The PDK used here is ASAP7 with modified .lib files: the timing, capacitance and power values were changed, while the .lef, .gds and wire RC files are unchanged. All results below are for the modified .lib, and differ from what the original PDK gives.

### src/rtl/pc_fetch_ctrl_pkg.sv
// pc_fetch_ctrl shared types.
// State, next-PC select encoding, PC step.
package pc_ctrl_pkg;

  typedef enum logic [2:0] {
    BOOT,
    RUN,
    MISS,
    DROP,
    ERR
  } state_e;

  typedef enum logic [2:0] {
    SEL_INC,
    SEL_BR,
    SEL_JMP,
    SEL_PEND,
    SEL_VEC
  } sel_e;

  localparam logic [31:0] PC_INC = 32'd4;

  function automatic logic [31:0] align4(
    input logic [31:0] a
  );
    return {a[31:2], 2'b00};
  endfunction

endpackage

### src/rtl/pc_fetch_ctrl_if.sv
// Instruction-memory fetch handshake.
// Single outstanding request, address is the PC.
interface pc_fetch_ctrl_if;

  logic imem_req_o;
  logic imem_rdy_i;

  modport master (
    output imem_req_o,
    input  imem_rdy_i
  );

  modport slave (
    input  imem_req_o,
    output imem_rdy_i
  );

endinterface

### src/rtl/pc_fetch_ctrl_nxt_mux.sv
// Next-PC select with redirect alignment.
// Redirect targets lose bits[1:0]; flag if set.
module pc_nxt_mux
  import pc_ctrl_pkg::*;
#(
  parameter logic [31:0] RESET_VECTOR = 32'h0000_0000
) (
  input  sel_e        sel_i,
  input  logic [31:0] pc_i,
  input  logic [31:0] br_tgt_i,
  input  logic [31:0] jmp_tgt_i,
  input  logic [31:0] pend_i,
  output logic [31:0] nxt_o,
  output logic        misalign_o
);

  // Pick the next PC source.
  always_comb begin
    nxt_o      = pc_i + PC_INC;
    misalign_o = 1'b0;
    unique case (sel_i)
      SEL_BR: begin
        nxt_o      = align4(br_tgt_i);
        misalign_o = |br_tgt_i[1:0];
      end
      SEL_JMP: begin
        nxt_o      = align4(jmp_tgt_i);
        misalign_o = |jmp_tgt_i[1:0];
      end
      SEL_PEND: nxt_o = pend_i;
      SEL_VEC:  nxt_o = RESET_VECTOR;
      default:  nxt_o = pc_i + PC_INC;
    endcase
  end

endmodule

### src/rtl/pc_fetch_ctrl.sv
// PC sequencing and fetch handshake control.
// Handles misses, pending redirects, timeouts.
module pc_fetch_ctrl
  import pc_ctrl_pkg::*;
#(
  parameter logic [31:0] RESET_VECTOR = 32'h0000_0000,
  parameter int          WAIT_MAX     = 15,
  parameter int          CNT_W        = 4
) (
  input  logic              clk_i,
  input  logic              rst_i,
  input  logic [31:0]       pc_i,
  output logic [31:0]       pc_nxt_o,
  output logic              pc_hold_o,
  pc_fetch_ctrl_if.master   imem,
  input  logic              stall_i,
  input  logic              br_taken_i,
  input  logic [31:0]       br_tgt_i,
  input  logic              jmp_i,
  input  logic [31:0]       jmp_tgt_i,
  output logic              if_valid_o,
  output logic              flush_ifid_o,
  output logic              flush_idex_o,
  output logic              misalign_o,
  output logic              fetch_err_o
);

  localparam logic [CNT_W-1:0] CNT_LAST =
    CNT_W'(WAIT_MAX - 1);
  localparam logic [CNT_W-1:0] CNT_ONE =
    CNT_W'(1);

  state_e           state_q, state_d;
  logic [CNT_W-1:0] cnt_q, cnt_d;
  logic [31:0]      pend_q, pend_d;

  sel_e  sel;
  logic  hold, req, vld;
  logic  fl_ifid, fl_idex, mis_en;
  logic  mux_mis;
  logic  rdy, redir, tmo;
  logic [31:0] redir_tgt;

  assign rdy   = imem.imem_rdy_i;
  assign redir = br_taken_i | jmp_i;
  assign tmo   = cnt_q >= CNT_LAST;
  assign redir_tgt = br_taken_i ?
    align4(br_tgt_i) : align4(jmp_tgt_i);

  pc_nxt_mux #(
    .RESET_VECTOR (RESET_VECTOR)
  ) u_mux (
    .sel_i      (sel),
    .pc_i       (pc_i),
    .br_tgt_i   (br_tgt_i),
    .jmp_tgt_i  (jmp_tgt_i),
    .pend_i     (pend_q),
    .nxt_o      (pc_nxt_o),
    .misalign_o (mux_mis)
  );

  // State, wait counter and pending target.
  always_ff @(posedge clk_i) begin
    if (rst_i) begin
      state_q <= BOOT;
      cnt_q   <= '0;
      pend_q  <= '0;
    end else begin
      state_q <= state_d;
      cnt_q   <= cnt_d;
      pend_q  <= pend_d;
    end
  end

  // Next state and per-state controls.
  always_comb begin
    state_d = state_q;
    cnt_d   = cnt_q;
    pend_d  = pend_q;
    sel     = SEL_INC;
    hold    = 1'b1;
    req     = 1'b0;
    vld     = 1'b0;
    fl_ifid = 1'b0;
    fl_idex = 1'b0;
    mis_en  = 1'b0;
    unique case (state_q)
      BOOT: begin
        sel     = SEL_VEC;
        hold    = 1'b0;
        state_d = RUN;
      end
      RUN: begin
        req   = 1'b1;
        cnt_d = '0;
        if (br_taken_i) begin
          sel     = SEL_BR;
          hold    = 1'b0;
          fl_ifid = 1'b1;
          fl_idex = 1'b1;
          mis_en  = 1'b1;
        end else if (jmp_i) begin
          sel     = SEL_JMP;
          hold    = 1'b0;
          fl_ifid = 1'b1;
          mis_en  = 1'b1;
        end else if (stall_i) begin
          hold = 1'b1;
        end else if (rdy) begin
          hold = 1'b0;
          vld  = 1'b1;
        end else begin
          cnt_d   = CNT_ONE;
          state_d = MISS;
        end
      end
      MISS: begin
        req = 1'b1;
        if (redir) begin
          sel     = br_taken_i ? SEL_BR : SEL_JMP;
          fl_ifid = 1'b1;
          fl_idex = br_taken_i;
          mis_en  = 1'b1;
          pend_d  = redir_tgt;
          if (rdy) begin
            hold    = 1'b0;
            cnt_d   = '0;
            state_d = RUN;
          end else if (tmo) begin
            state_d = ERR;
          end else begin
            cnt_d   = cnt_q + CNT_ONE;
            state_d = DROP;
          end
        end else if (rdy) begin
          cnt_d   = '0;
          state_d = RUN;
          if (!stall_i) begin
            hold = 1'b0;
            vld  = 1'b1;
          end
        end else if (tmo) begin
          state_d = ERR;
        end else begin
          cnt_d = cnt_q + CNT_ONE;
        end
      end
      DROP: begin
        req = 1'b1;
        sel = SEL_PEND;
        if (br_taken_i) begin
          sel     = SEL_BR;
          fl_ifid = 1'b1;
          fl_idex = 1'b1;
          mis_en  = 1'b1;
          pend_d  = align4(br_tgt_i);
        end
        if (rdy) begin
          hold    = 1'b0;
          cnt_d   = '0;
          state_d = RUN;
        end else if (tmo) begin
          state_d = ERR;
        end else begin
          cnt_d = cnt_q + CNT_ONE;
        end
      end
      ERR: begin
        hold = 1'b1;
      end
      default: state_d = BOOT;
    endcase
  end

  assign pc_hold_o       = hold;
  assign imem.imem_req_o = req & ~rst_i;
  assign if_valid_o      = vld & ~rst_i;
  assign flush_ifid_o    = fl_ifid & ~rst_i;
  assign flush_idex_o    = fl_idex & ~rst_i;
  assign misalign_o      = mis_en & mux_mis & ~rst_i;
  assign fetch_err_o     = state_q == ERR;

endmodule

### src/flat_wrapper.sv
// flat-port wrapper written by rule: the top's interface ports become plain ports
module pc_fetch_ctrl_flat import pc_ctrl_pkg::*;
#(
  parameter logic [31:0] RESET_VECTOR = 32'h0000_0000,
  parameter int          WAIT_MAX     = 15,
  parameter int          CNT_W        = 4
)
  (clk_i, rst_i, pc_i, pc_nxt_o, pc_hold_o, stall_i, br_taken_i, br_tgt_i, jmp_i, jmp_tgt_i, if_valid_o, flush_ifid_o, flush_idex_o, misalign_o, fetch_err_o, imem_imem_req_o, imem_imem_rdy_i);
  pc_fetch_ctrl_if imem_i ();
  input  logic clk_i;
  input  logic rst_i;
  input  logic [31:0] pc_i;
  output logic [31:0] pc_nxt_o;
  output logic pc_hold_o;
  input  logic stall_i;
  input  logic br_taken_i;
  input  logic [31:0] br_tgt_i;
  input  logic jmp_i;
  input  logic [31:0] jmp_tgt_i;
  output logic if_valid_o;
  output logic flush_ifid_o;
  output logic flush_idex_o;
  output logic misalign_o;
  output logic fetch_err_o;
  output wire logic [$bits(imem_i.imem_req_o)-1:0] imem_imem_req_o;
  input wire logic [$bits(imem_i.imem_rdy_i)-1:0] imem_imem_rdy_i;
  assign imem_imem_req_o = imem_i.imem_req_o;
  assign imem_i.imem_rdy_i = imem_imem_rdy_i;
  pc_fetch_ctrl #(.RESET_VECTOR(RESET_VECTOR), .WAIT_MAX(WAIT_MAX), .CNT_W(CNT_W)) u_core (.clk_i(clk_i), .rst_i(rst_i), .pc_i(pc_i), .pc_nxt_o(pc_nxt_o), .pc_hold_o(pc_hold_o), .imem(imem_i), .stall_i(stall_i), .br_taken_i(br_taken_i), .br_tgt_i(br_tgt_i), .jmp_i(jmp_i), .jmp_tgt_i(jmp_tgt_i), .if_valid_o(if_valid_o), .flush_ifid_o(flush_ifid_o), .flush_idex_o(flush_idex_o), .misalign_o(misalign_o), .fetch_err_o(fetch_err_o));
endmodule
### config.mk
export PLATFORM = asap7
export DESIGN_NAME = pc_fetch_ctrl_flat
export DESIGN_NICKNAME = d
export VERILOG_FILES = /design/src/rtl/pc_fetch_ctrl_pkg.sv /design/src/rtl/pc_fetch_ctrl_if.sv /design/src/rtl/pc_fetch_ctrl_nxt_mux.sv /design/src/rtl/pc_fetch_ctrl.sv /design/src/flat_wrapper.sv
export SDC_FILE = /design/constraint.sdc
export NUM_CORES = 1
export LEC_CHECK = 0
export BC_NLDM_LIB_FILES = /design/modified/asap7sc7p5t_AO_RVT_FF_nldm_211120.lib /design/modified/asap7sc7p5t_INVBUF_RVT_FF_nldm_220122.lib /design/modified/asap7sc7p5t_OA_RVT_FF_nldm_211120.lib /design/modified/asap7sc7p5t_SIMPLE_RVT_FF_nldm_211120.lib /design/modified/asap7sc7p5t_SEQ_RVT_FF_nldm_220123.lib
export BUFFER_PORTS_ARGS = -buffer_cell BUFx4_ASAP7_75t_R
export CORE_ASPECT_RATIO = 0.7
export CORE_MARGIN = 3
export CORE_UTILIZATION = 25
export CORNER = BC
export DETAILED_ROUTE_END_ITERATION = 8
export PLACE_DENSITY = 0.56
export SLEW_MARGIN = 15
export SYNTH_ARGS = -nofsm -noshare
export SYNTH_HDL_FRONTEND = slang
export SYNTH_SLANG_ARGS = --single-unit
### constraint.sdc
# times in ps, capacitances in fF
create_clock -name clk_i -period 500 [get_ports clk_i]
set_input_delay 25 -clock clk_i [delete_from_list [all_inputs] [get_ports clk_i]]
set_output_delay 25 -clock clk_i [all_outputs]
set_load 1 [all_outputs]
### asap7_excerpts/config.mk
# Excerpt of asap7/config.mk
# A value set with ?= is a default, which the design's own settings replace.
export DONT_USE_CELLS          = *x1p*_ASAP7* *xp*_ASAP7*
export DONT_USE_CELLS          += SDF* ICG*
export PLACE_DENSITY ?= 0.60
export MIN_ROUTING_LAYER       ?= M2
export MIN_CLK_ROUTING_LAYER   ?= M4
export MAX_ROUTING_LAYER       ?= M7
### asap7_excerpts/tech.lef
# Excerpt of asap7/lef/asap7_tech_1x_201209.lef
LAYER M1
  TYPE ROUTING ;
  DIRECTION VERTICAL ;
  PITCH 0.036 ;
  WIDTH 0.018 ;
END M1
LAYER M2
  TYPE ROUTING ;
  DIRECTION HORIZONTAL ;
  WIDTH 0.018 ;
  PITCH 0.045 0.036 ;
END M2
LAYER M3
  TYPE ROUTING ;
  DIRECTION VERTICAL ;
  PITCH 0.036 ;
  WIDTH 0.018 ;
END M3
LAYER M4
  TYPE ROUTING ;
  DIRECTION HORIZONTAL ;
  PITCH 0.048 ;
  WIDTH 0.024 ;
END M4
LAYER M5
  TYPE ROUTING ;
  DIRECTION VERTICAL ;
  PITCH 0.048 ;
  WIDTH 0.024 ;
END M5
LAYER M6
  TYPE ROUTING ;
  DIRECTION HORIZONTAL ;
  PITCH 0.064 ;
  WIDTH 0.032 ;
END M6
LAYER M7
  TYPE ROUTING ;
  DIRECTION VERTICAL ;
  PITCH 0.064 ;
  WIDTH 0.032 ;
  TYPE ROUTING ;
  DIRECTION VERTICAL ;
END M7
# Excerpt of asap7/lef/asap7sc7p5t_28_R_1x_220121a.lef
SITE asap7sc7p5t
  CLASS CORE ;
  SIZE 0.054 BY 0.270 ;
END asap7sc7p5t
### asap7_excerpts/setRC.tcl
# Excerpt of asap7/setRC.tcl
# Resistance in kohm and capacitance in fF, per um of wire. Final timing uses extracted values instead.
set_layer_rc -layer M2 -resistance 4.62311E-02 -capacitance 1.84542E-01
set_layer_rc -layer M3 -resistance 3.63251E-02 -capacitance 1.53955E-01
set_layer_rc -layer M4 -resistance 2.03083E-02 -capacitance 1.89434E-01
set_layer_rc -layer M5 -resistance 1.93005E-02 -capacitance 1.71593E-01
set_layer_rc -layer M6 -resistance 1.18619E-02 -capacitance 1.76146E-01
set_layer_rc -layer M7 -resistance 1.25311E-02 -capacitance 1.47030E-01
set_wire_rc -signal -resistance 3.23151E-02 -capacitance 1.73323E-01
set_wire_rc -clock -resistance 5.13971E-02 -capacitance 1.44549E-01
### asap7_excerpts/modified/cells.lib
/* Modified .lib (not the original ASAP7 values) */
/* An excerpt, not the whole library; the values are the modified ones that the flow read. Cells:
   for some kinds of gate, the type with the most total area after synthesis of the first run. It
   also covers part of the worst setup path after layout of the first run. Some of that path's arcs
   have their delay table, with only the index points near the path's slews and loads. Of an arc's
   conditions, only those that set its delay on the path are kept. The other tables are samples, cut
   to their first index points. Units and nominal conditions, the same in each file, are given once.
   Other cells, attributes and tables are omitted. */
/* /design/modified/asap7sc7p5t_AO_RVT_FF_nldm_211120.lib (modified) */
library (asap7sc7p5t_AO_RVT_FF_nldm_211120) {
  delay_model : table_lookup;
  capacitive_load_unit (1,ff);
  leakage_power_unit : "1pW";
  time_unit : "1ps";
  voltage_unit : "1V";
  input_threshold_pct_fall : 50;
  input_threshold_pct_rise : 50;
  nom_voltage : 0.77;
  output_threshold_pct_fall : 50;
  output_threshold_pct_rise : 50;
  slew_lower_threshold_pct_fall : 10;
  slew_lower_threshold_pct_rise : 10;
  slew_upper_threshold_pct_fall : 90;
  slew_upper_threshold_pct_rise : 90;
  lu_table_template (delay_template_7x7_x1) {
    variable_1 : input_net_transition;
    variable_2 : total_output_net_capacitance;
  }
  power_lut_template (power_template_7x7_x1) {
    variable_1 : input_transition_time;
    variable_2 : total_output_net_capacitance;
  }
  cell (AO21x1_ASAP7_75t_R) {
    area : 0.08748;
    leakage_power () {
      value : 53.3098;
    }
    pin (Y) {
      direction : output;
      function : "(A1 * A2) + (B)";
      max_capacitance : 46.08;
      timing () {
        related_pin : "B";
        timing_sense : positive_unate;
        timing_type : combinational;
        when : "(!A1 * A2)";
        cell_rise (delay_template_7x7_x1) {
          index_1 ("10, 20");
          index_2 ("0.72, 1.44");
          values ( \
            "8.63721, 10.175", \
            "10.1859, 11.7556" \
          );
        }
      }
      internal_power () {
        related_pin : "B";
        when : "(!A1 * !A2)";
        rise_power (power_template_7x7_x1) {
          index_1 ("5, 10, 20");
          index_2 ("0.72, 1.44");
          values ( \
            "0.135774, 0.142161", \
            "0.129254, 0.13451", \
            "0.125437, 0.130202" \
          );
        }
      }
    }
    pin (A1) {
      direction : input;
      capacitance : 0.700609;
    }
    pin (A2) {
      direction : input;
      capacitance : 0.716615;
    }
    pin (B) {
      direction : input;
      capacitance : 0.716943;
    }
  }
}
/* /design/modified/asap7sc7p5t_INVBUF_RVT_FF_nldm_220122.lib (modified) */
library (asap7sc7p5t_INVBUF_RVT_FF_nldm_211120) {
  lu_table_template (delay_template_7x7_x1) {
    variable_1 : input_net_transition;
    variable_2 : total_output_net_capacitance;
  }
  cell (BUFx2_ASAP7_75t_R) {
    area : 0.0729;
    leakage_power () {
      value : 33.9217;
    }
    pin (Y) {
      direction : output;
      function : "A";
      max_capacitance : 92.16;
    }
    pin (A) {
      direction : input;
      capacitance : 0.628976;
    }
  }
  cell (BUFx4_ASAP7_75t_R) {
    area : 0.10206;
    pin (Y) {
      direction : output;
      function : "A";
      max_capacitance : 184.32;
      timing () {
        related_pin : "A";
        timing_sense : positive_unate;
        timing_type : combinational;
        cell_rise (delay_template_7x7_x1) {
          index_1 ("5, 10, 20");
          index_2 ("2.88, 5.76, 11.52");
          values ( \
            "16.5065, 18.9604, 23.0986", \
            "17.9335, 20.4462, 24.6218", \
            "20.8006, 23.2341, 27.3605" \
          );
        }
      }
    }
    pin (A) {
      direction : input;
      capacitance : 0.634343;
    }
  }
  cell (INVx1_ASAP7_75t_R) {
    area : 0.04374;
    leakage_power () {
      value : 18.9174;
    }
    pin (Y) {
      direction : output;
      function : "!A";
      max_capacitance : 46.08;
      timing () {
        related_pin : "A";
        timing_sense : negative_unate;
        timing_type : combinational;
        cell_rise (delay_template_7x7_x1) {
          index_1 ("5, 10");
          index_2 ("0.72, 1.44");
          values ( \
            "5.35398, 7.38976", \
            "6.87759, 9.12331" \
          );
        }
      }
    }
    pin (A) {
      direction : input;
      capacitance : 0.840971;
    }
  }
}
/* /design/modified/asap7sc7p5t_OA_RVT_FF_nldm_211120.lib (modified) */
library (asap7sc7p5t_OA_RVT_FF_nldm_211120) {
  lu_table_template (delay_template_7x7_x1) {
    variable_1 : input_net_transition;
    variable_2 : total_output_net_capacitance;
  }
  power_lut_template (power_template_7x7_x1) {
    variable_1 : input_transition_time;
    variable_2 : total_output_net_capacitance;
  }
  cell (OA211x2_ASAP7_75t_R) {
    area : 0.11664;
    leakage_power () {
      value : 53.8363;
    }
    pin (Y) {
      direction : output;
      function : "(A1 * B * C) + (A2 * B * C)";
      max_capacitance : 92.16;
      timing () {
        related_pin : "A1";
        timing_sense : positive_unate;
        timing_type : combinational;
        cell_rise (delay_template_7x7_x1) {
          index_1 ("5, 10");
          index_2 ("1.44, 2.88, 5.76");
          values ( \
            "11.0346, 12.6788, 15.3943", \
            "11.8439, 13.4335, 16.1621" \
          );
        }
      }
      internal_power () {
        related_pin : "C";
        when : "(!A1 * A2 * B)";
        rise_power (power_template_7x7_x1) {
          index_1 ("5, 10");
          index_2 ("1.44, 2.88");
          values ( \
            "0.253965, 0.260604", \
            "0.251609, 0.258024" \
          );
        }
      }
    }
    pin (A1) {
      direction : input;
      capacitance : 0.492461;
    }
    pin (A2) {
      direction : input;
      capacitance : 0.519081;
    }
    pin (B) {
      direction : input;
      capacitance : 0.397685;
    }
    pin (C) {
      direction : input;
      capacitance : 0.407008;
    }
  }
}
/* /design/modified/asap7sc7p5t_SIMPLE_RVT_FF_nldm_211120.lib (modified) */
library (asap7sc7p5t_SIMPLE_RVT_FF_nldm_250407) {
  lu_table_template (delay_template_7x7) {
    variable_1 : input_net_transition;
    variable_2 : total_output_net_capacitance;
  }
  cell (AND2x2_ASAP7_75t_R) {
    area : 0.08748;
    cell_leakage_power : 34.728;
    leakage_power () {
      value : 34.728;
    }
    pin (Y) {
      direction : output;
      function : "(A * B)";
      max_capacitance : 92.16;
    }
    pin (A) {
      direction : input;
      capacitance : 0.599459;
    }
    pin (B) {
      direction : input;
      capacitance : 0.611632;
    }
  }
  cell (AND4x1_ASAP7_75t_R) {
    area : 0.10206;
    pin (Y) {
      direction : output;
      function : "(A * B * C * D)";
      max_capacitance : 46.08;
      timing () {
        related_pin : "D";
        timing_sense : positive_unate;
        timing_type : combinational;
        cell_rise (delay_template_7x7) {
          index_1 ("10, 20");
          index_2 ("23.04, 46.08");
          values ( \
            "90.8373, 156.048", \
            "91.9625, 157.2" \
          );
        }
      }
    }
    pin (A) {
      direction : input;
      capacitance : 0.697045;
    }
    pin (B) {
      direction : input;
      capacitance : 0.650691;
    }
    pin (C) {
      direction : input;
      capacitance : 0.648838;
    }
    pin (D) {
      direction : input;
      capacitance : 0.667859;
    }
  }
  cell (NAND2x1_ASAP7_75t_R) {
    area : 0.08748;
    cell_leakage_power : 39.4323;
    leakage_power () {
      value : 39.4323;
    }
    pin (Y) {
      direction : output;
      function : "(!A) + (!B)";
      max_capacitance : 46.08;
      timing () {
        related_pin : "A";
        timing_sense : negative_unate;
        timing_type : combinational;
        cell_rise (delay_template_7x7) {
          index_1 ("5, 10, 20");
          index_2 ("0.72, 1.44");
          values ( \
            "6.7468, 8.48876", \
            "8.17276, 9.92513", \
            "10.696, 12.7811" \
          );
        }
      }
    }
    pin (A) {
      direction : input;
      capacitance : 1.15451;
    }
    pin (B) {
      direction : input;
      capacitance : 1.15619;
    }
  }
  cell (NOR2x1_ASAP7_75t_R) {
    area : 0.08748;
    cell_leakage_power : 25.6888;
    leakage_power () {
      value : 25.6888;
    }
    pin (Y) {
      direction : output;
      function : "(!A * !B)";
      max_capacitance : 46.08;
      timing () {
        related_pin : "A";
        timing_sense : negative_unate;
        timing_type : combinational;
        cell_rise (delay_template_7x7) {
          index_1 ("5, 10");
          index_2 ("0.72, 1.44, 2.88");
          values ( \
            "4.94239, 6.31843, 9.00979", \
            "5.83015, 7.25011, 9.95494" \
          );
        }
      }
    }
    pin (A) {
      direction : input;
      capacitance : 1.52522;
    }
    pin (B) {
      direction : input;
      capacitance : 1.54587;
    }
  }
  cell (OR3x1_ASAP7_75t_R) {
    area : 0.08748;
    cell_leakage_power : 48.7805;
    leakage_power () {
      value : 48.7805;
    }
    pin (Y) {
      direction : output;
      function : "(A) + (B) + (C)";
      max_capacitance : 46.08;
      timing () {
        related_pin : "A";
        timing_sense : positive_unate;
        timing_type : combinational;
        cell_rise (delay_template_7x7) {
          index_1 ("5, 10, 20");
          index_2 ("0.72, 1.44, 2.88");
          values ( \
            "8.4877, 10.2562, 13.5709", \
            "9.68337, 11.4541, 14.7752", \
            "11.3166, 13.1128, 16.4794" \
          );
        }
      }
    }
    pin (A) {
      direction : input;
      capacitance : 0.758286;
    }
    pin (B) {
      direction : input;
      capacitance : 0.711297;
    }
    pin (C) {
      direction : input;
      capacitance : 0.749671;
    }
  }
  cell (XOR2x2_ASAP7_75t_R) {
    area : 0.16038;
    cell_leakage_power : 102.518;
    leakage_power () {
      value : 102.518;
    }
    pin (Y) {
      direction : output;
      function : "(A * !B) + (!A * B)";
      max_capacitance : 92.16;
      timing () {
        related_pin : "B";
        timing_sense : non_unate;
        timing_type : combinational;
        cell_rise (delay_template_7x7) {
          index_1 ("40, 80");
          index_2 ("1.44, 2.88, 5.76");
          values ( \
            "27.2083, 29.376, 33.0825", \
            "32.5668, 34.7374, 38.4509" \
          );
        }
      }
    }
    pin (A) {
      direction : input;
      capacitance : 1.12528;
    }
    pin (B) {
      direction : input;
      capacitance : 1.22237;
    }
  }
}
/* /design/modified/asap7sc7p5t_SEQ_RVT_FF_nldm_220123.lib (modified) */
library (asap7sc7p5t_SEQ_RVT_FF_nldm_220123) {
  lu_table_template (delay_template_7x7) {
    variable_1 : input_net_transition;
    variable_2 : total_output_net_capacitance;
  }
  power_lut_template (passive_power_template_7x1) {
    variable_1 : input_transition_time;
  }
  cell (DFFHQNx1_ASAP7_75t_R) {
    area : 0.2916;
    leakage_power () {
      value : 55.7583;
    }
    pin (QN) {
      direction : output;
      function : "IQN";
      max_capacitance : 46.08;
      timing () {
        related_pin : "CLK";
        timing_sense : non_unate;
        timing_type : rising_edge;
        cell_rise (delay_template_7x7) {
          index_1 ("10, 20, 40");
          index_2 ("5.76, 11.52");
          values ( \
            "38.3107, 49.8101", \
            "40.1679, 51.657", \
            "42.8383, 54.3272" \
          );
        }
      }
    }
    pin (CLK) {
      direction : input;
      capacitance : 0.579431;
      internal_power () {
        when : "(!D * !QN)";
        fall_power (passive_power_template_7x1) {
          index_1 ("5, 10, 20");
          values ( \
            "0.766435, 0.760248, 0.754742" \
          );
        }
      }
    }
    pin (D) {
      direction : input;
      capacitance : 0.689698;
    }
    ff (IQN,IQNN) {
      clocked_on : "CLK";
      next_state : "!D";
    }
  }
}
(results with the modified .lib)
=== Word level (Yosys, flattened, before mapping) ===
Cells that the tools add are included.

* Flip-flop bits (word level): 39
* Input bits: 102
* Output and inout port bits: 39
* Logic and storage cells: 94

* $add $sub $neg: 2
* $lt $le $gt $ge: 1
* Eq/ne operators: 15
* Muxes and demuxes: 53
* Bitwise logic cells: 9
* Reduce and logical (&&, ||, !) cells: 11

{| class="wikitable"
|+ Operators with widths
! cell !! number
|-
| $pmux W32 S4 || 1
|-
| $mux W32 || 3
|-
| $pmux W32 S2 || 1
|-
| $mux W3 || 11
|-
| $add A32 B3 Y32 const B || 1
|-
| $mux W1 || 21
|-
| $mux W4 || 5
|-
| $pmux W3 S5 || 1
|-
| $eq A3 B2 Y1 const B || 4
|-
| $pmux W3 S4 || 1
|-
| $ne A2 B2 Y1 const B || 5
|-
| $pmux W4 S2 || 1
|-
| $reduce_or A2 Y1 || 4
|-
| $and A1 B1 Y1 || 6
|-
| $eq A3 B1 Y1 const B || 2
|-
| $eq A3 B3 Y1 const B || 2
|-
| $mux W2 || 3
|-
| $pmux W1 S2 || 3
|-
| $reduce_and A5 Y1 || 1
|-
| $add A4 B1 Y4 const B || 1
|-
| $ge A4 B4 Y1 const B || 1
|-
| $pmux W1 S4 || 1
|-
| $reduce_bool A2 Y1 || 2
|-
| $logic_not A3 Y1 || 1
|-
| other kinds (8) || 9
|}

=== Longest topological paths before layout ===
Gate-level depths: netlist of the first run.

* Word-level depth: 7
* Gate-level depth with buffers: 8
* Depth with buffers taken out: 5

=== Modules after synthesis ===
A second synthesis of the first run with hierarchy kept.

* Cells, all modules: 495
* Area total of the unflattened synthesis: 59.399 um2

{| class="wikitable"
|+ Modules (own cells, without submodules)
! module !! times used !! cells an instance !! area each (um2) !! sequential area each (um2)
|-
| pc_fetch_ctrl || 1 || 219 || 30.516 || 10.789
|-
| pc_nxt_mux || 1 || 276 || 28.883 || 0.000
|}

=== Worst setup path before layout of the first run ===
OpenSTA, ideal clock, no wires.

* Kind: register to output
* Start: reg u_core.state_q[1]
* End: out pc_nxt_o[2]
* Data arrival time: 159.3 ps
* Required time: 475.0 ps
* Slack: 315.7 ps
* Stages on the path, launching flop included: 8
* Path buffers: 2
* Cells stage by stage: DFFHQNx1 > BUFx2 > XOR2x2 > AND4x1 > BUFx2 > AOI22x1 > OA211x2 > AOI21x1

* Cells in the longest elaborated chain, start to end: 4
* Elaborated cells on any way between the ends: 10
* Classes of those cells: 7 x eq/ne; 2 x mux; 1 x reduce/logical

{| class="wikitable"
|+ RTL lines
! element !! RTL line !! RTL
|-
| start, declared || pc_fetch_ctrl.sv:33 || <nowiki>state_e state_q, state_d;</nowiki>
|-
| start signal, assigned || pc_fetch_ctrl.sv:69 || <nowiki>state_q <= state_d;</nowiki>
|-
| $eq A3 B2 Y1 (tied with other cells) || pc_fetch_ctrl.sv:87 || <nowiki>unique case (state_q)</nowiki>
|-
| $pmux W3 S4 (*) || pc_fetch_ctrl.sv:87 ||
|-
| $eq A3 B3 Y1 (tied with other cells) || pc_fetch_ctrl_nxt_mux.sv:21 || <nowiki>unique case (sel_i)</nowiki>
|-
| $pmux W32 S4 (*) || pc_fetch_ctrl_nxt_mux.sv:21 ||
|-
| end, declared || flat_wrapper.sv:13 || <nowiki>output logic [31:0] pc_nxt_o;</nowiki>
|}

Mark *: on every way between the ends. The rest lies on a longest branch, timed or not.

=== Worst setup path after layout of the first run ===
* Start: reg u_core.state_q[1]
* End: out pc_nxt_o[5]

Same word-level chain as after synthesis.

=== Use of the excerpt's cells after synthesis of the first run ===
{| class="wikitable"
|+ Instances and area
! library cell !! number !! area of all instances (um2)
|-
| DFFHQNx1 || 37 || 10.789
|-
| AO21x1 || 61 || 5.336
|-
| OA211x2 || 33 || 3.849
|-
| AND2x2 || 40 || 3.499
|-
| NAND2x1 || 38 || 3.324
|-
| NOR2x1 || 33 || 2.887
|-
| XOR2x2 || 17 || 2.726
|-
| BUFx2 || 31 || 2.260
|-
| AND4x1 || 16 || 1.633
|-
| INVx1 || 11 || 0.481
|-
| OR3x1 || 4 || 0.350
|-
| types not in the excerpt (18) || 103 || 13.851
|-
| all cells || 424 || 50.986
|}

=== Cell delays on the worst setup path of the routed design of the first run ===
Extracted parasitics: loads include the wires, and delays are computed at the effective capacitance, not at the whole load.

* Kind: register to output
* Clock arrival at the launching flip-flop: 39.3 ps

{| class="wikitable"
|+ Arcs
! library cell !! pins !! transitions !! wire delay to the input (ps) !! input transition (ps) !! fanout !! output load (fF) !! cell delay (ps)
|-
| DFFHQNx1 || CLK -> QN || rise -> rise || 0.0 || 16.6 || 11 || 10.98 || 48.9
|-
| XOR2x2 || B -> Y || rise -> rise || 2.3 || 54.9 || 3 || 2.27 || 30.4
|-
| AND4x1 || D -> Y || rise -> rise || 0.2 || 10.2 || 32 || 27.37 || 92.9
|-
| AO221x1 || A2 -> Y || rise -> rise || 19.8 || 203.9 || 1 || 1.16 || 31.1
|-
| AO21x1 || B -> Y || rise -> rise || 0.2 || 11.7 || 1 || 0.77 || 9.0
|-
| BUFx4 || A -> Y || rise -> rise || 0.0 || 7.7 || 1 || 1.58 || 16.1
|}

* Data arrival time: 290.2 ps
* Required time: 475.0 ps
* Slack: 184.8 ps

(results with the modified .lib)
==> results of run 1 <==
==> power groups by stage <==
stage / Combinational, mW / Clock [mW] / Sequential, mW
5_1_grt: 0.170 / 0.0792 / 0.134
3_5_place_dp: 0.164 / 0 / 0.138
3_3_place_gp: 0.163 / 0 / 0.138
4_1_cts: 0.165 / 0.0757 / 0.133
6_report: 0.164 / 0.0744 / 0.133
2_1_floorplan: 0.0933 / 0 / 0.136
==> worst paths after layout <==
kind,startpoint,end,cells past startpoint
worst max-delay path,u_core.state_q[1]$_SDFFE_PP0P_,pc_nxt_o[5],5
worst min-delay path,rst_i,u_core.cnt_q[3]$_SDFFE_PP0P_,3
worst max register to register,u_core.state_q[2]$_SDFFE_PP0P_,u_core.pend_q[15]$_SDFFE_PP0P_,5
worst min register to register,u_core.cnt_q[3]$_SDFFE_PP0P_,u_core.cnt_q[3]$_SDFFE_PP0P_,1
==> worst max-delay path: cells and delay by family (launching register included) <==
family	cells	cell delay, ps
AOI/OAI and AO/OA	2	40
xor gates and xnor gates	1	30
buffers and inverters	1	16
DFF	1	49
and+or+nand+nor	1	93
==> layout make-up <==
class,instances,area (µm²)
clock buffers,6,0.583
clock inverters,2,0.117
fillers,925,131
inverters,11,0.481
multi-input cells,342,37.1
flip-flops and latches,37,10.8
well taps,86,2.51
repair buffers,144,14.7
==> layout by cell type (no fill, tap or decap) <==
master / synthesis / routed
OA21x2: 6 / 6
NAND2x1: 38 / 38
INVx1: 11 / 11
OAI21x1: 2 / 2
OR4x1: 3 / 3
OR5x1: 2 / 2
OR3x1: 4 / 4
XOR2x2: 17 / 17
AND4x2: 6 / 6
OR2x2: 2 / 2
XOR2x1: 8 / 8
INVx2: 0 / 2
NOR2x1: 33 / 33
BUFx4: 0 / 145
AOI21x1: 4 / 4
BUFx10: 0 / 1
AO221x1: 29 / 29
BUFx2: 31 / 2
AND4x1: 16 / 16
AND3x1: 17 / 17
AOI22x1: 1 / 1
BUFx3: 2 / 2
DFFHQNx1: 37 / 37
AND2x2: 40 / 40
OA211x2: 33 / 33
AND5x1: 4 / 4
AO21x2: 4 / 4
AOI221x1: 2 / 2
AND5x2: 5 / 5
XNOR2x2: 5 / 5
AO21x1: 61 / 61
==> cells by family (layout without fill, tap and decap cells) <==
family / count (synthesis) / count (layout) / share of synthesized area [%]
buf+inv: 45 / 163 / 6.01
flops: 37 / 37 / 21.2
xor+xnor: 30 / 30 / 9.67
simple gates: 170 / 170 / 32.4
compound gates: 142 / 142 / 30.8
==> registers in the layout, summed over array words and instances, names as in the netlist <==
register and cells:
u_core.cnt_q 4, u_core.pend_q 30, u_core.state_q 3
==> routing by layer <==
layer / GRT usage [%] / vias to the layer above / share of wire, %
M3: 7.51 / 392 / 35
M5: 2.99 / 6 / 9.5
M2: 11.3 / 2470 / 37
M1: - / 1789 / -
M4: 4.28 / 96 / 18
M6: 0 / 0 / 0
M7: 0 / - / 0
==> what timing repair did <==
action                                  in CTS  in global routing
hold endpoints to repair                     1                  0
endpoints found under the setup margin       0                  0
hold buffers                                 1                  0
==> impl_metrics.json, run 1 <==
{
  "grt_use_total_pct": 5.20,
  "rsz0062_at_grt": "false",
  "p_int_mw": 0.262,
  "syn_to_final_growth_pct": 30.1,
  "syn_area_um2": 51.0,
  "p_total_mw": 0.372,
  "die_w_um": 23.1,
  "die_y_um": 17.9,
  "p_per_area_nw_per_um2": 5600,
  "rows": 43,
  "die-area_um2": 414,
  "start_util_pct": 25.8,
  "crit_type": "reg -> out",
  "swShare_pct": 29.5,
  "syn_avg_cell_area_um2": 0.120,
  "routed_wirelength_um": 1880,
  "reg2reg_slack_ps": 239,
  "wl_m4_um": 346,
  "arrival_ps": 290,
  "cts_buffers": 5,
  "post-synth-top-count-cell": "AO21x1",
  "synth_seq_area_share_pct": 21.2,
  "drive_above_1_share_pct": 49.8,
  "path_clk_slew_ps": 17,
  "cts.repair.resized": 0,
  "post-synth-top-area-fraction_pct": 21.2,
  "clock_latency_ps": 39,
  "grt_pass1_wl_um": 2650,
  "fin_crit_ps": 315,
  "yosys_warnings": 1,
  "first_pass_iters": 4,
  "routabilityCongestion": 0.553,
  "tightest_slew_ps": 219,
  "yosys.area.top_type": "DFFHQNx1",
  "hold_path.class": "in -> reg",
  "num_vias": 4753,
  "via_per_inst": 7.57,
  "synth-main-ff-cell": "DFFHQNx1",
  "setup_slack_ps": 185,
  "wl_m2_um": 705,
  "fin_crit_sh_pct": 63.0,
  "placement.io_buffers": 140,
  "routedWlPerCell_um": 3.00,
  "required_ps": 475,
  "syn-num-nets": 526,
  "ys_top_cells_by_area": "DFFHQNx1 21%, AO21x1 10%, AO221x1 8.3%",
  "critPathMaxStageDelay_ps": 93,
  "crit_slowest_cell": "AND4x1",
  "startpoint_type": "flop",
  "place_area_um2": 65.6,
  "nNetsFinal": 643,
  "p_clk_share_pct": 20.0,
  "finalMaxSlewViolations": 0,
  "syn_inst": 424,
  "grt_max_degree": 38,
  "seqPwrFrac_pct": 35.9,
  "dp.cells": 619,
  "cap_violations": 0,
  "cts_sinks": 37,
  "diodes": 0,
  "hold_viol": 0,
  "hold_slack_ps": 11.0,
  "synth_common_cells": "61 x AO21x1, 40 x AND2x2, 38 x NAND2x1",
  "cts_tree": "built",
  "hpwlAfterDp_um": 1520,
  "outcome": "completed",
  "grt_pass1_vias": 4355,
  "power_leakage_nw": 20.4,
  "wl_m3_um": 649,
  "end_kind": "output pin",
  "skew_ps": 2.13,
  "dp_slack_ps": 234,
  "layout.cells.non_filler": 628,
  "globalRouteOverflowTotal": 0,
  "drt_iter0_drc": 136,
  "setup_viol": 0,
  "coreArea_um2": 197,
  "io_pins": 141,
  "clock.fmax_mhz": 3170,
  "path_max_fanout": 32,
  "crit_chain": "XOR2x2 -> AND4x1 -> AO221x1 -> AO21x1 -> BUFx4",
  "drc_errors": 0,
  "postSynthRegisterBits": 37,
  "cts_setup_buffers": 0,
  "p_comb_share_pct": 44.0,
  "synth-async-reset-ratio_pct": 0,
  "fin_area_um2": 66.4,
  "ir_worst_vdd_mv": 1.37,
  "cts_max_level": 2,
  "slew_headroom_pct": 31.5,
  "ys_types": 29,
  "utilization_pct": 33.6,
  "tns_ps": 0,
  "cts_root_buf": "BUFx4",
  "drtAntennaViolNets": 0,
  "cts.path.max_buffers": 2,
  "power.switching_mw": 0.109
}
(Power assumes the default switching activity.)
==> run 2: changes to the inputs <==
clock period = 300 ps   (was 500 ps; I/O delays follow)
(results with the modified .lib)
==> impl_metrics.json, run 2 (synthesized netlist as in run 1, its figures left out) <==
{
  "outcome": "completed",
  "die_w_um": 23.1,
  "cts_tree": "built",
  "coreArea_um2": 197,
  "layout_commonest_cell": "BUFx4",
  "io_pins": 141,
  "hpwlAfterDp_um": 1540,
  "setup_viol": 0,
  "hold_slack_ps": 1.65,
  "diodes": 0,
  "cap_violations": 0,
  "die-area_um2": 414,
  "top_regs": "u_core.pend_q: 30 flops, u_core.cnt_q: 4 flops, u_core.state_q: 3 flops",
  "p_per_area_nw_per_um2": 9470,
  "final_cell_mix": "145 x BUFx4, 61 x AO21x1, 40 x AND2x2",
  "skew_ps": 1.85,
  "required_ps": 285,
  "cts.path.max_buffers": 2,
  "grt_pass1_wl_um": 2730,
  "hold_path.class": "in -> reg",
  "hold_viol": 0,
  "drtAntennaViolNets": 0,
  "largest_reg_flops": 30,
  "path_clk_slew_ps": 18,
  "tns_ps": 0,
  "cts_buffers": 5,
  "grt_pass1_vias": 4427,
  "syn_to_final_growth_pct": 32.2,
  "tightest_slew_ps": 144,
  "p_clk_share_pct": 22.0,
  "power.switching_mw": 0.188,
  "fin_crit_ps": 252,
  "arrival_ps": 237,
  "cts_hold_buffers": 2,
  "crit_type": "reg -> out",
  "nNetsFinal": 654,
  "cts_setup_buffers": 0,
  "fin_crit_sh_pct": 84.2,
  "p_int_mw": 0.451,
  "cts.repair.resized": 0,
  "clock.fmax_mhz": 3960,
  "largest_register": "u_core.pend_q",
  "clock_latency_ps": 40,
  "rows": 43,
  "start_util_pct": 25.8,
  "swShare_pct": 29.4,
  "first_pass_iters": 4,
  "routedWlPerCell_um": 3.00,
  "routed_wirelength_um": 1920,
  "slew_headroom_pct": 55.0,
  "routabilityCongestion": 0.559,
  "via_per_inst": 7.57,
  "ir_worst_vdd_mv": 2.13,
  "globalRouteOverflowTotal": 0,
  "grt_use_total_pct": 5.34,
  "seqPwrFrac_pct": 34.8,
  "cts_root_buf": "BUFx4",
  "drive_above_1_share_pct": 50.8,
  "power_leakage_nw": 20.8,
  "drc_errors": 0,
  "grt_max_degree": 61,
  "p_comb_share_pct": 43.2,
  "cts_sinks": 37,
  "cts_max_level": 2,
  "end_kind": "output pin",
  "p_total_mw": 0.639,
  "startpoint_type": "flop",
  "placement.io_buffers": 140,
  "num_vias": 4837,
  "die_y_um": 17.9,
  "drt_iter0_drc": 164,
  "path_max_fanout": 11,
  "finalMaxSlewViolations": 0,
  "rsz0062_at_grt": "false"
}
==> run 2: path summary, 6_finish.rpt <==
check,slack [ps],endpoint,startpoint,cells past startpoint
setup / recovery,48,pc_nxt_o[21],u_core.state_q[1]$_SDFFE_PP0P_,6
hold reg to reg,30,u_core.cnt_q[3]$_SDFFE_PP0P_,u_core.cnt_q[3]$_SDFFE_PP0P_,1
hold / removal,2,u_core.pend_q[9]$_SDFFE_PP0P_,br_tgt_i[9],3
setup reg to reg,127,u_core.pend_q[22]$_SDFFE_PP0P_,u_core.state_q[0]$_SDFFE_PP0P_,5
==> run 2: per-layer routing <==
metal,vias up,GRT usage [%],wire length (µm)
M1,1814,-,-
M2,2562,11.8,750
M3,352,7.75,670
M4,97,4.11,308
M5,12,3.07,187
M6,0,0,0
M7,-,0,0
==> run 2: metrics by stage <==
| stage | utilization, % | area (µm²) | std cells | setup slack [ps] |
|---|---|---|---|---|
| detailed placement | 33.5 | 66.3 | 626 | 84.6 |
| global route | 34.1 | 67.4 | 639 | 40.1 |
| CTS | 34.0 | 67.2 | 636 | 49.1 |
| global placement | 33.4 | 66.0 | 625 | 88.2 |
| floorplan | - | 51.0 | 424 | 126 |
| finish | 34.1 | 67.4 | 639 | 47.5 |
==> run 2: critical path: stages (launching register included) <==
cell      delay (ps)
DFFHQNx1          47
OR4x1             59
BUFx3             38
NOR2x1             8
AO221x1           12
AO21x1             8
BUFx4             16
==> run 2: final cells by class <==
cell class                      instances  area, µm²
Clock inverter                          1     0.0583
Fill cell                             973        130
Tap cell                               86       2.51
Multi-Input combinational cell        342       37.1
Timing Repair Buffer                  155       15.7
Clock buffer                            7      0.744
Inverter                               11      0.481
Sequential cell                        37       10.8
==> run 2: power by group through the flow <==
stage	logic, mW	registers, mW	clock network, mW
after floorplan	0.156	0.226	0
after global placement	0.273	0.229	0
after detailed placement	0.274	0.229	0
after CTS	0.276	0.222	0.144
after global routing	0.286	0.223	0.150
final	0.276	0.222	0.140
==> run 3: changes to the inputs <==
PLACE_DENSITY = 0.58   (was 0.56)
clock period = 210 ps   (was 300 ps; I/O delays follow)
(results with the modified .lib)
==> impl_metrics.json, run 3 (synthesized netlist as in run 1, its figures left out) <==
{
  "outcome": "complete, but fails checks",
  "violations": "setup timing",
  "routed_wirelength_um": 1970,
  "largest_reg_flops": 30,
  "min_to": "u_core.cnt_q[3]$_SDFFE_PP0P_",
  "cts_root_buf": "BUFx4",
  "finalMaxSlewViolations": 0,
  "seqCellArea_um2": 10.8,
  "hold_viol": 0,
  "fin_crit_ps": 213,
  "grt_pass1_wl_um": 2800,
  "via_per_inst": 7.53,
  "globalRouteOverflowTotal": 0,
  "coreArea_um2": 197,
  "cts_buffers": 5,
  "path_max_fanout": 32,
  "drt_iter0_drc": 131,
  "die_y_um": 17.9,
  "routedWlPerCell_um": 2.92,
  "cts_sinks": 37,
  "startpoint_type": "flop",
  "crit_type": "reg -> out",
  "cts_max_level": 2,
  "tightest_slew_ps": 103,
  "cts_tree": "built",
  "min_from": "imem_imem_rdy_i",
  "final_cell_mix": "138 x BUFx4, 61 x AO21x1, 40 x AND2x2",
  "reg2regPathDepth": 6,
  "drc_errors": 0,
  "setup_slack_ps": -3.34,
  "p_per_area_nw_per_um2": 13000,
  "grt_use_total_pct": 5.48,
  "grt_pass1_vias": 4528,
  "rsz0062_at_grt": "true",
  "syn_to_final_growth_pct": 38.5,
  "crit_chain": "XOR2x2 -> AND4x1 -> BUFx10 -> AO221x1 -> AO21x1 -> BUFx4",
  "drtAntennaViolNets": 0,
  "grt_max_degree": 61,
  "critPathMaxStageDelay_ps": 38,
  "clock_latency_ps": 40,
  "crit_slowest_cell": "DFFHQNx2",
  "arrival_ps": 203,
  "end_kind": "output pin",
  "reg2reg_slack_ps": 45,
  "multiInputGateArea_um2": 37.1,
  "largest_register": "u_core.pend_q",
  "top_regs": "u_core.pend_q: 30 flops, u_core.cnt_q: 4 flops, u_core.state_q: 3 flops",
  "routabilityCongestion": 0.554,
  "diodes": 0,
  "num_vias": 5076,
  "layout_commonest_cell": "BUFx4",
  "die_w_um": 23.1,
  "placement.io_buffers": 140,
  "drive_above_1_share_pct": 54.1,
  "ir_worst_vdd_mv": 3.03,
  "required_ps": 200,
  "clock.fmax_mhz": 4690,
  "r2r_end": "u_core.pend_q[27]$_SDFFE_PP0P_",
  "cap_violations": 0,
  "start_util_pct": 25.8,
  "nNetsFinal": 689,
  "slew_headroom_pct": 67.8,
  "r2r-start": "u_core.state_q[0]$_SDFFE_PP0P_",
  "hold_path_depth": 3,
  "hpwlAfterDp_um": 1530,
  "fin_crit_sh_pct": 102,
  "cts.path.max_buffers": 2,
  "power_leakage_nw": 22.1,
  "path_clk_slew_ps": 19,
  "io_pins": 141,
  "first_pass_iters": 4,
  "fillers": 940,
  "die-area_um2": 414,
  "hold_path.class": "in -> reg",
  "rows": 43,
  "dp_slack_ps": 16.3,
  "p_total_mw": 0.920,
  "skew_ps": 2.54,
  "setup_viol": 15
}
run 3: per-layer routing:
| metal | GRT usage (%) | share of wire, % | vias to the layer above | wire (µm) |
|---|---|---|---|---|
| M5 | 2.74 | 8.6 | 4 | 169 |
| M3 | 8.14 | 36 | 397 | 699 |
| M2 | 12.4 | 40 | 2689 | 787 |
| M7 | 0 | 0 | - | 0 |
| M6 | 0 | 0 | 0 | 0 |
| M1 | - | - | 1879 | - |
| M4 | 3.95 | 16 | 107 | 312 |
run 3: critical path, delay by kind of cell (launching register included):
| family | cells | cell delay, ps |
|---|---|---|
| AOI/OAI and AO/OA | 2 | 27 |
| DFF | 1 | 38 |
| xor gates and xnor gates | 1 | 25 |
| and+or+nand+nor | 1 | 27 |
| buffers and inverters | 2 | 37 |
run 3: cell type report:
type / instances / area share, %
Tap cell: 86 / 3.55
Timing Repair Buffer: 190 / 26.9
Clock inverter: 2 / 0.165
Multi-Input combinational cell: 342 / 52.6
Clock buffer: 6 / 0.826
Inverter: 11 / 0.681
Sequential cell: 37 / 15.3
run 3: through the flow:
step                      util (%)  setup TNS, ps  area, µm²  hold slack (ps)  cells
after CTS                     35.7          -10.3       70.4             1.04    673
after global placement        33.8              0       66.7             27.2    630
final                         35.8          -29.7       70.6             2.39    674
after detailed placement      33.8              0       66.7             27.7    630
after global routing          35.8           -169       70.6             1.10    674
after floorplan                  -              0       51.0             8.23    424
run 3: what timing repair did:
action,in CTS,in global routing
hold buffers,32,0
setup endpoints to repair,30,30
cloned,2,0
pin swaps,1,1
endpoints found under the hold margin,35,0
resized for setup,16,6
setup buffers,1,1
run 3: power breakdown:
| group | switching [mW] | total (mW) | internal, mW | leakage (nW) |
|---|---|---|---|---|
| combinational | 0.154 | 0.420 | 0.266 | 19.6 |
| clock | 0.108 | 0.185 | 0.0767 | 0.203 |
| sequential | 0.0152 | 0.315 | 0.300 | 2.25 |
| total | 0.277 | 0.920 | 0.643 | 22.1 |
run 3: how the worst max path moves through the flow:
stage / start / to / slack [ps]
2_1_floorplan: u_core.state_q[1]$_SDFFE_PP0P_ / pc_nxt_o[2] / 40
3_3_place_gp: pc_i[5] / pc_nxt_o[23] / 17
3_5_place_dp: pc_i[5] / pc_nxt_o[23] / 16
4_1_cts: u_core.state_q[1]$_SDFFE_PP0P_ / pc_nxt_o[27] / -2
5_1_grt: u_core.state_q[1]$_SDFFE_PP0P_ / pc_nxt_o[19] / -9
6_report: u_core.state_q[1]$_SDFFE_PP0P_ / pc_nxt_o[14] / -3
